==> config.mk <==
export PLATFORM = asap7
export DESIGN_NAME = servo_pwm_gen
export DESIGN_NICKNAME = d
export VERILOG_FILES = /design/src/rtl/servo_pkg.sv /design/src/rtl/servo_pos_map.sv /design/src/rtl/servo_pwm_gen.sv
export SDC_FILE = /design/constraint.sdc
export NUM_CORES = 1
export LEC_CHECK = 0
export ABC_AREA = 1
export BUFFER_PORTS_ARGS = -buffer_cell BUFx2_ASAP7_75t_R
export CORE_UTILIZATION = 45
export CORNER = TC
export CTS_BUF_LIST = BUFx4_ASAP7_75t_R
export DETAILED_ROUTE_END_ITERATION = 8
export MAX_ROUTING_LAYER = M5
export SETUP_SLACK_MARGIN = 5.0
export SKIP_CTS_REPAIR_TIMING = 1
export SLEW_MARGIN = 0
export SYNTH_ARGS = -nofsm -noshare
export SYNTH_HDL_FRONTEND = slang
export SYNTH_HIERARCHICAL = 1
export SYNTH_MINIMUM_KEEP_SIZE = 0
export SYNTH_SLANG_ARGS = --single-unit
export TNS_END_PERCENT = 1
==> constraint.sdc <==
# times in ps, capacitances in fF
create_clock -name CLK -period 1618 [get_ports CLK]
set_clock_uncertainty 15 [all_clocks]
set_input_delay 323.6 -clock CLK [delete_from_list [all_inputs] [get_ports CLK]]
set_output_delay 323.6 -clock CLK [all_outputs]
set_load 1 [all_outputs]
==> src/rtl/servo_pkg.sv <==
// Shared constants for the servo display path.
// Also used by the seven-segment debug controller for its left/neutral/right thresholds.
package servo_pkg;

  localparam int SERVO_MIN_US    = 1000;
  localparam int SERVO_CENTER_US = 1500;
  localparam int SERVO_MAX_US    = 1999;

  typedef logic [10:0] width_us_t;

endpackage

==> src/rtl/servo_pos_map.sv <==
// Maps a strobed 10-bit joystick position to a pulse width in microseconds, with a deadband around center.
// Holds the target-width register that the frame logic picks up at each frame boundary.
module servo_pos_map
  import servo_pkg::*;
#(
  parameter int DEADBAND_US = 20
) (
  input  logic       CLK,
  input  logic       RST,
  input  logic [9:0] i_pos,
  input  logic       i_pos_valid,
  output logic [10:0] o_tgt
);

  localparam width_us_t MIN_W    = width_us_t'(SERVO_MIN_US);
  localparam width_us_t CENTER_W = width_us_t'(SERVO_CENTER_US);
  localparam width_us_t BAND_LO  = width_us_t'(SERVO_CENTER_US - DEADBAND_US);
  localparam width_us_t BAND_HI  = width_us_t'(SERVO_CENTER_US + DEADBAND_US);

  logic [9:0] w_scaled;
  width_us_t  w_raw;
  logic       w_in_band;
  width_us_t  r_tgt;

  // pos * 125 / 128 spreads 0..1023 over 0..999 us without a divider.
  assign w_scaled  = 10'((17'(i_pos) * 17'd125) >> 7);
  assign w_raw     = MIN_W + {1'b0, w_scaled};
  assign w_in_band = (w_raw > BAND_LO) && (w_raw < BAND_HI);

  always_ff @(posedge CLK) begin
    if (RST) begin
      r_tgt <= CENTER_W;
    end else if (i_pos_valid) begin
      r_tgt <= w_in_band ? CENTER_W : w_raw;
    end
  end

  assign o_tgt = r_tgt;

endmodule

==> src/rtl/servo_pwm_gen.sv <==
// 50 Hz RC-servo pulse generator: microsecond prescaler, frame counter and registered PWM comparator.
// Define SERVO_SLEW_LIMIT_EN to limit the width change per frame to SLEW_US.
module servo_pwm_gen
  import servo_pkg::*;
#(
  parameter int CLK_PER_US  = 100,
  parameter int FRAME_US    = 20000,
  parameter int DEADBAND_US = 20,
  parameter int SLEW_US     = 10
) (
  input  logic        CLK,
  input  logic        RST,
  input  logic [9:0]  POS,
  input  logic        POS_VALID,
  output logic        PWM,
  output logic [10:0] WIDTH_US,
  output logic        FRAME_START
);

  localparam int US_W = (CLK_PER_US > 1) ? $clog2(CLK_PER_US) : 1;
  localparam int FR_W = ($clog2(FRAME_US) > 11) ? $clog2(FRAME_US) : 11;
  localparam logic [US_W-1:0] US_LAST = US_W'(CLK_PER_US - 1);
  localparam logic [FR_W-1:0] FR_LAST = FR_W'(FRAME_US - 1);
  localparam int FULL_RANGE = SERVO_MAX_US - SERVO_MIN_US + 1;
`ifdef SERVO_SLEW_LIMIT_EN
  localparam width_us_t STEP_LIM = width_us_t'(SLEW_US);
`else
  // The cap never falls below the full range, so act always lands on tgt in one boundary.
  localparam width_us_t STEP_LIM = width_us_t'((SLEW_US > FULL_RANGE) ? SLEW_US : FULL_RANGE);
`endif

  width_us_t       w_tgt;
  width_us_t       w_diff;
  width_us_t       w_next_act;
  logic            w_up;
  logic            w_us_tick;
  logic            w_wrap;

  logic [US_W-1:0] r_us_cnt;
  logic [FR_W-1:0] r_fr_cnt;
  width_us_t       r_act;
  logic            r_pwm;
  logic            r_frame_start;

  servo_pos_map #(
    .DEADBAND_US (DEADBAND_US)
  ) u_pos_map (
    .CLK         (CLK),
    .RST         (RST),
    .i_pos       (POS),
    .i_pos_valid (POS_VALID),
    .o_tgt       (w_tgt)
  );

  assign w_us_tick = (r_us_cnt == US_LAST);
  assign w_wrap    = w_us_tick && (r_fr_cnt == FR_LAST);

  assign w_up   = (w_tgt > r_act);
  assign w_diff = w_up ? (w_tgt - r_act) : (r_act - w_tgt);

  always_comb begin
    w_next_act = w_tgt;
    if (w_diff > STEP_LIM) begin
      w_next_act = w_up ? (r_act + STEP_LIM) : (r_act - STEP_LIM);
    end
  end

  // act only changes on the wrap cycle, so a running pulse is never cut short or stretched.
  always_ff @(posedge CLK) begin
    if (RST) begin
      r_us_cnt      <= '0;
      r_fr_cnt      <= '0;
      r_act         <= width_us_t'(SERVO_CENTER_US);
      r_pwm         <= 1'b0;
      r_frame_start <= 1'b0;
    end else begin
      r_us_cnt <= w_us_tick ? '0 : r_us_cnt + US_W'(1);
      if (w_us_tick) begin
        r_fr_cnt <= (r_fr_cnt == FR_LAST) ? '0 : r_fr_cnt + FR_W'(1);
      end
      if (w_wrap) begin
        r_act <= w_next_act;
      end
      r_frame_start <= w_wrap;
      r_pwm         <= (r_fr_cnt < FR_W'(r_act));
    end
  end

  assign PWM         = r_pwm;
  assign WIDTH_US    = r_act;
  assign FRAME_START = r_frame_start;

endmodule

==> results_dict.tcl, run 1 <==
set metrics [dict create \
    status "completed" \
    yosysWarnings 33 \
    cts_sinks 46 \
    grt_max_degree 21 \
    clk_root_buffer_cell "BUFx4" \
    synth.area.top_cells "DFFHQNx1 15%, NAND2x1 8.4%, OAI21x1 8.3%, XOR2x2 8.0%, INVx1 7.6%" \
    synthArstFlopShare 0 \
    finalMaxSlewViolations 0 \
    synth_compound_area_frac 0.270 \
    tightest_slew_ps 135 \
    num_io_pins 26 \
    postRouteAntennaNets 0 \
    layout.nets 837 \
    syn-cell-area_um2 88.3 \
    max_slew_margin 0.578 \
    area_growth_pct 2.79 \
    drive_gt1_frac 0.227 \
    setup_violations 0 \
    synthDistinctLibCells 39 \
    drt_iter0_markers 82 \
    crit_arrival_ps 1041 \
    p_per_area_nw_per_um2 4420 \
    slowest_stage "FAx1" \
    preCtsSetupSlack_ps 538 \
    hold_viol 0 \
    synth.net_count 836 \
    seqPwrFrac 0.100 \
    rsz0062_at_grt "false" \
    wirelength_um 1560 \
    vias_per_cell 6.63 \
    setup_ws_ps 605 \
    die_area_um2 256 \
    syn_inst 799 \
    tns_ps 0 \
    vdd_ir_drop_max_v 0.00147 \
    die_w_um 16.0 \
    synth_common_cells "154 x INVx1, 85 x NAND2x1, 64 x NOR2x1" \
    intPower_w 0.000184 \
    crit_chain "BUFx2, FAx1, INVx1, FAx1, FAx1, FAx1, FAx1, AND3x1, AOI211x1, NOR2x1, OA21x2, NAND2x1, AOI21x1, XOR2x2, INVx1, NAND3x2, NOR2x2, XOR2x1, AOI21x1, OAI21x1" \
    clock_latency_ps 59 \
    p_comb_frac 0.853 \
    placementRows 51 \
    cp_common_cell "FAx1" \
    crit_required_ps 1646 \
    cts-htree-levels 2 \
    yosysSeqAreaShare 0.152 \
    min_period_ps 1013 \
    p_sw_w 0.000218 \
    drtPass1Iterations 4 \
    min_path_type "reg -> reg" \
    critPathKind "in -> reg" \
    maxCapViolations 0 \
    post_drt_wl_per_cell_um 1.72 \
    core_um2 192 \
    timing.fmax_ghz 0.987 \
    numPortBuffers 25 \
    cts.clk_slew.worst_paths_ps 27 \
    grt_pass1_wl_um 2660 \
    gr-total-overflow 0 \
    swShare 0.542 \
    fin_crit_sh 0.626 \
    clockBufferDepth 2 \
    dp_hpwl_um 1350 \
    synth.most_common_cell "INVx1" \
    synth_comb_area_leader "simple AND/OR/NAND/NOR gates" \
    synth-adder-area-share 0.0585 \
    fp.dieH_um 16.0 \
    numCtsBuffers 5 \
    n_antenna_cell 0 \
    clock_power_share 0.046 \
    grt_pass1_vias 5834 \
    initial_core_util 0.460 \
    synth_xor_xnor_area_share 0.111 \
    yosys.area_share.simple 0.293 \
    vias 5986 \
    grt_usage 0.0986 \
    yosysTopAreaCell "DFFHQNx1" \
    syn_area_per_cell_um2 0.110 \
    synth_top_area_share 0.152 \
    crit_fanout 10 \
    endpoint_kind "register" \
    critPathLaunchType "primary input" \
    cpPeakStageDelay_ps 119 \
    p_leak_nw 70.9 \
    route.detailed.drc 0 \
    cts_tree "built" \
    synth-seq-cells 46 \
    gp_congestion 0.634 \
    synthFlopType "DFFHQNx1" \
]
-- layer usage --
layer	global-route usage	wire length [µm]	vias up	share of wire
M5	0.00769	14	0	0.0090
M1	-	-	2471	-
M2	0.170	624	3313	0.40
M4	0.0101	67	21	0.043
M6	-	0	0	0
M7	-	0	-	0
M3	0.173	850	181	0.55
-- cell usage in the layout (no fill, tap or decap), types with 24 or more instances in the layout --
cell type and instances:
INVx1 154, AO21x1 50, DFFHQNx1 46, NOR2x1 64, FAx1 24, XOR2x2 44, OA21x2 35, BUFx2 25
AND2x2 29, OAI21x1 63, AND3x1 27, NAND2x1 85, AOI21x1 51
-- worst max-delay path, delay by kind of cell --
| kind | cells | cell delay, ps |
|---|---|---|
| xor+xnor | 2 | 69 |
| fa+ha+maj | 5 | 369 |
| simple gates | 5 | 103 |
| buf+inv | 3 | 77 |
| compound gates | 5 | 94 |
-- flip-flops by register name (all words and copies together) (netlist names) --
signal / cells
r_fr_cnt: 15
WIDTH_US: 11
u_pos_map/o_tgt: 11
r_us_cnt: 7
FRAME_START: 1
PWM: 1
-- stage by stage --
step	std cells	total power (W)	utilization	hold WS [ps]	cell area (µm²)
6_report	903	0.000401	0.473	40.9	90.7
4_1_cts	903	0.000403	0.473	41.0	90.7
3_3_place_gp	895	0.000381	0.469	40.3	90.0
3_5_place_dp	895	0.000385	0.469	41.5	90.0
5_1_grt	903	0.000420	0.473	43.3	90.7
2_1_floorplan	799	0.000364	-	39.0	88.3
-- logic make-up (layout without fill, tap and decap cells) --
| family | after synthesis | after routing |
|---|---|---|
| AND/OR/NAND/NOR | 260 | 260 |
| AO/OA/AOI/OAI | 216 | 216 |
| buffers and inverters | 190 | 192 |
| XOR/XNOR | 61 | 61 |
| flip-flops | 46 | 46 |
| adder cells (fa/ha/maj) | 26 | 26 |
-- power groups by stage --
stage | clock network, W | logic, W | registers, W
2_1_floorplan | 0 | 0.000322 | 0.0000417
3_3_place_gp | 0 | 0.000339 | 0.0000418
3_5_place_dp | 0 | 0.000344 | 0.0000419
4_1_cts | 0.0000188 | 0.000344 | 0.0000403
5_1_grt | 0.0000197 | 0.000360 | 0.0000405
6_report | 0.0000186 | 0.000342 | 0.0000403
-- final cells by class --
cell class	count	area (µm²)
clock buffers	6	0.612
clock inverters	2	0.160
fillers	1050	101
inverters	159	7.09
multi-input cells	563	64.7
flip-flops and latches	46	13.4
well taps	102	2.97
repair buffers	25	1.82
-- worst paths after layout --
path	from	depth (start not counted)	slack [ps]	endpoint
worst max-delay path	POS[3]	20	605	u_pos_map/o_tgt[4]
worst min-delay path	r_fr_cnt[4]	1	41	r_fr_cnt[4]
worst max register to register	WIDTH_US[4]	14	1036	WIDTH_US[6]
worst min register to register	r_fr_cnt[4]	1	41	r_fr_cnt[4]
Power figures use the tool's default switching activity.
==> run 2, diff against run 1 <==
Settings changed: PLACE_DENSITY set to 0.66.
Clock period 1618 ps to 883 ps, I/O delays scaled along.
==> results_dict.tcl, run 2 (synthesis gave the netlist of run 1 again) <==
set metrics [dict create \
    grt_pass1_vias 5506 \
    clock_latency_ps 60 \
    p_per_area_nw_per_um2 8000 \
    initial_core_util 0.460 \
    setup_violations 0 \
    grt_usage 0.0909 \
    layout.nets 841 \
    whs_path_depth 1 \
    postRouteAntennaNets 0 \
    placementRows 51 \
    postLayoutCoreUtil 0.476 \
    drive_gt1_frac 0.231 \
    rrSetupSlack_ps 305 \
    dr_wl_m4_um 54 \
    reg2reg_from "WIDTH_US[4]" \
    cts.clk_slew.worst_paths_ps 32 \
    layout_commonest_cell "INVx1" \
    status "completed" \
    grt_max_degree 21 \
    cts_tree "built" \
    gp_congestion 0.640 \
    numPortBuffers 25 \
    post_drt_wl_per_cell_um 1.57 \
    regMostFlops "r_fr_cnt" \
    vias 5700 \
    timing.fmax_ghz 1.20 \
    dp_hpwl_um 1230 \
    fin_crit_sh 0.941 \
    min_period_ps 831 \
    endpoint_kind "register" \
    drt_iter0_markers 84 \
    numCtsBuffers 5 \
    critPathLaunchType "primary input" \
    p_total_w 0.000731 \
    worstHoldEndpoint "r_fr_cnt[4]" \
    finalMaxSlewViolations 0 \
    num_io_pins 26 \
    maxCapViolations 0 \
    crit_required_ps 911 \
    fill_cells 1046 \
    wl_m3_um 762 \
    max_slew_margin 0.582 \
    grt_pass1_wl_um 2460 \
    rsz0062_at_grt "false" \
    critPathKind "in -> reg" \
    fp.dieH_um 16.0 \
    preCtsSetupSlack_ps -23.1 \
    min-delay-start "r_fr_cnt[4]" \
    r2r-end "WIDTH_US[9]" \
    vias_per_cell 6.28 \
    gr-total-overflow 0 \
    wirelength_um 1420 \
    wl_m2_um 597 \
    vdd_ir_drop_max_v 0.00222 \
    die_w_um 16.0 \
    route.detailed.drc 0 \
    n_antenna_cell 0 \
    setup_ws_ps 52.1 \
    clk_root_buffer_cell "BUFx4" \
    clockBufferDepth 2 \
    tightest_slew_ps 134 \
    hold_viol 0 \
    crit_fanout 5 \
    min_path_type "reg -> reg" \
    multi_input_area_um2 64.7 \
    cts-htree-levels 2 \
    rr_worst_depth 14 \
    crit_arrival_ps 859 \
    final_cell_mix "154 x INVx1, 85 x NAND2x1, 64 x NOR2x1" \
    area_growth_pct 3.45 \
    die_area_um2 256 \
    core_um2 192 \
    cts_sinks 46 \
    seq_area_um2 13.4 \
    p_leak_nw 71.4 \
    drtPass1Iterations 3 \
    largest_reg_flops 15 \
]
run 2: power by group:
part / total [W] / switching, W / internal [W]
logic: 0.000621 / 0.000368 / 0.000253
registers: 0.0000737 / 0.00000197 / 0.0000717
clock network: 0.0000359 / 0.0000236 / 0.0000123
run 2: final cells by class:
cell class	instances	area share
tap	102	0.0326
multi-input combinational	563	0.708
sequential	46	0.147
clock buffer	5	0.00559
timing repair buffer	29	0.0238
inverter	159	0.0776
clock inverter	3	0.00543
run 2: layer usage:
layer  GRT usage  part of all wire  up-vias
M1             -                 -     2475
M2         0.164              0.42     3090
M3         0.154              0.54      124
M4        0.0103             0.038       11
M5       0.00612            0.0063        0
M6             -                 0        0
M7             -                 0        -
run 2: worst max-delay path, stage by stage:
cell      delay, ps
BUFx2            27
FAx1             41
INVx1            20
FAx1             65
FAx1             73
FAx1            116
FAx1             59
AND3x1           33
AOI211x1         16
NOR2x1           15
OA21x2           26
NAND2x1          10
AOI21x1          18
XOR2x2           33
INVx1            17
NAND3x2          21
NOR2x2           22
XOR2x1           35
AOI21x1          18
OAI21x1          14
run 2: worst max path at each step:
| stage | start | endpoint | cells after the start |
|---|---|---|---|
| after floorplan | POS[4] | u_pos_map/o_tgt[3] | 19 |
| after global placement | POS[1] | u_pos_map/o_tgt[3] | 20 |
| after detailed placement | POS[1] | u_pos_map/o_tgt[9] | 19 |
| after CTS | POS[1] | u_pos_map/o_tgt[3] | 20 |
| after global routing | POS[1] | u_pos_map/o_tgt[3] | 20 |
| final | POS[1] | u_pos_map/o_tgt[3] | 20 |
run 2: through the flow:
step                area (µm²)  hold WS (ps)  setup TNS [ps]  std cells
floorplan                 88.3          39.0               0        799
global placement          90.3          41.1            -111        899
detailed placement        90.3          42.0            -150        899
CTS                       91.3          41.2               0        907
global route              91.3          43.1               0        907
finish                    91.3          41.3               0        907
==> run 3, diff against run 2 <==
Settings changed: SYNTH_HIERARCHICAL 1 to unset, SYNTH_MINIMUM_KEEP_SIZE 0 to unset.
==> results_dict.tcl, run 3 <==
set metrics [dict create \
    clock_latency_ps 61 \
    rrSetupSlack_ps 167 \
    synth-seq-cells 46 \
    cts_sinks 46 \
    crit_start "POS[2]" \
    synthFlopType "DFFHQNx1" \
    largest_reg_flops 15 \
    n_antenna_cell 0 \
    critPathKind "in -> reg" \
    synth_top_area_share 0.170 \
    wl_m3_um 783 \
    timing.fmax_ghz 1.20 \
    reg2reg_from "u_pos_map.o_tgt[2]" \
    numPortBuffers 25 \
    fp.dieH_um 15.3 \
    finalMaxSlewViolations 0 \
    p_per_area_nw_per_um2 7360 \
    p_comb_frac 0.811 \
    tns_ps 0 \
    drive_gt1_frac 0.234 \
    vias 5566 \
    clock_power_share 0.058 \
    drt_iter0_markers 111 \
    intPower_w 0.000292 \
    yosysWarnings 1 \
    route.detailed.drc 0 \
    setup_violations 0 \
    final_cell_mix "136 x INVx1, 72 x NOR2x1, 68 x NAND2x1" \
    crit_required_ps 914 \
    die_area_um2 233 \
    min_period_ps 831 \
    slowest_stage "FAx1" \
    grt_usage 0.102 \
    max_slew_margin 0.383 \
    post_drt_wl_per_cell_um 1.71 \
    cts_tree "built" \
    p_sw_w 0.000324 \
    critPathLaunchType "primary input" \
    gr-total-overflow 0 \
    drtPass1Iterations 4 \
    cpPeakStageDelay_ps 88 \
    p_total_w 0.000616 \
    layout_commonest_cell "INVx1" \
    min_path_type "reg -> reg" \
    regMostFlops "r_fr_cnt" \
    maxCapViolations 0 \
    layout.nets 788 \
    cts-htree-levels 2 \
    min-delay-start "r_fr_cnt[3]" \
    wirelength_um 1440 \
    seqPwrFrac 0.131 \
    rsz0062_at_grt "false" \
    synthDistinctLibCells 37 \
    placementRows 48 \
    status "completed" \
    dpl.cell_count 835 \
    syn_inst 724 \
    gp_congestion 0.654 \
    grt_pass1_vias 5375 \
    p_leak_nw 66.3 \
    tightest_slew_ps 198 \
    postRouteAntennaNets 0 \
    crit_chain "BUFx2, FAx1, INVx1, FAx1, FAx1, FAx1, FAx1, INVx1, FAx1, AO21x1, AO21x1, NAND2x1, AO21x1, XOR2x2, NOR2x1, AND2x2, XOR2x2, NOR2x1, INVx1, OAI21x1, AOI21x1" \
    synthArstFlopShare 0 \
    vias_per_cell 6.60 \
    dr_wl_m4_um 68 \
    initial_core_util 0.461 \
    grt_max_degree 23 \
    synth.area.top_cells "DFFHQNx1 17%, NOR2x1 8.0%, OAI21x1 7.7%, INVx1 7.5%, NAND2x1 7.5%" \
    synth.net_count 766 \
    swShare 0.526 \
    dp_hpwl_um 1230 \
    cp_common_cell "FAx1" \
    synth_common_cells "136 x INVx1, 72 x NOR2x1, 68 x NAND2x1" \
    hold_viol 0 \
    die_w_um 15.3 \
    syn-cell-area_um2 79.1 \
    syn_area_per_cell_um2 0.109 \
    wl_m2_um 564 \
    fin_crit_sh 0.941 \
    crit_arrival_ps 862 \
    clockBufferDepth 2 \
    final_cells 843 \
    crit_fanout 7 \
    area_growth_pct 5.86 \
    setup_ws_ps 51.8 \
    yosysTopAreaCell "DFFHQNx1" \
    grt_pass1_wl_um 2450 \
    num_io_pins 26 \
    preCtsSetupSlack_ps -24.2 \
    endpoint_kind "register" \
    core_um2 171 \
    cts.clk_slew.worst_paths_ps 29 \
    vdd_ir_drop_max_v 0.00292 \
    numCtsBuffers 5 \
    yosysSeqAreaShare 0.170 \
    clk_root_buffer_cell "BUFx4" \
    synth.most_common_cell "INVx1" \
]
run 3: worst max-delay path: cells and delay by family:
| kind | cells | cell delay, ps |
|---|---|---|
| fa+ha+maj | 6 | 343 |
| simple gates | 4 | 66 |
| buf+inv | 4 | 94 |
| xor+xnor | 2 | 76 |
| compound gates | 5 | 103 |
run 3: final cells by class:
class / count / area, µm²
Timing Repair Buffer: 34 / 2.61
Fill cell: 901 / 87.7
Sequential cell: 46 / 13.4
Clock buffer: 5 / 0.510
Inverter: 151 / 6.95
Clock inverter: 3 / 0.306
Multi-Input combinational cell: 508 / 57.1
Tap cell: 96 / 2.80
run 3: path summary, 6_finish.rpt:
kind                        endpoint  cells past startpoint
setup reg to reg         WIDTH_US[9]                     19
setup / recovery  u_pos_map.o_tgt[5]                     21
hold reg to reg          r_fr_cnt[3]                      1
hold / removal           r_fr_cnt[3]                      1
run 3: metrics by stage:
stage,hold slack (ps),util,cell area [µm²]
3_3_place_gp,43.1,0.484,82.9
4_1_cts,43.9,0.488,83.7
3_5_place_dp,44.6,0.484,82.9
2_1_floorplan,41.6,-,79.1
6_report,43.1,0.488,83.7
5_1_grt,45.4,0.488,83.7
run 3: cell families after synthesis:
| group | share of synthesized area |
|---|---|
| flip-flops | 0.170 |
| AND/OR/NAND/NOR | 0.312 |
| adder cells (fa/ha/maj) | 0.0815 |
| buffers and inverters | 0.108 |
| XOR/XNOR | 0.0691 |
| AO/OA/AOI/OAI | 0.260 |
run 3: metal layers:
layer  global-route usage  vias to the layer above  part of all wire
M7                      -                        -                 0
M6                      -                        0                 0
M5                 0.0132                        0             0.016
M4                 0.0110                       19             0.047
M3                  0.175                      189              0.54
M2                  0.176                     3065              0.39
M1                      -                     2293                 -
run 3: power by group through the flow:
stage | logic [W] | registers (W) | clock network (W)
2_1_floorplan | 0.000449 | 0.0000816 | 0
3_3_place_gp | 0.000492 | 0.0000834 | 0
3_5_place_dp | 0.000500 | 0.0000834 | 0
4_1_cts | 0.000501 | 0.0000806 | 0.0000364
5_1_grt | 0.000526 | 0.0000811 | 0.0000381
6_report | 0.000500 | 0.0000807 | 0.0000360
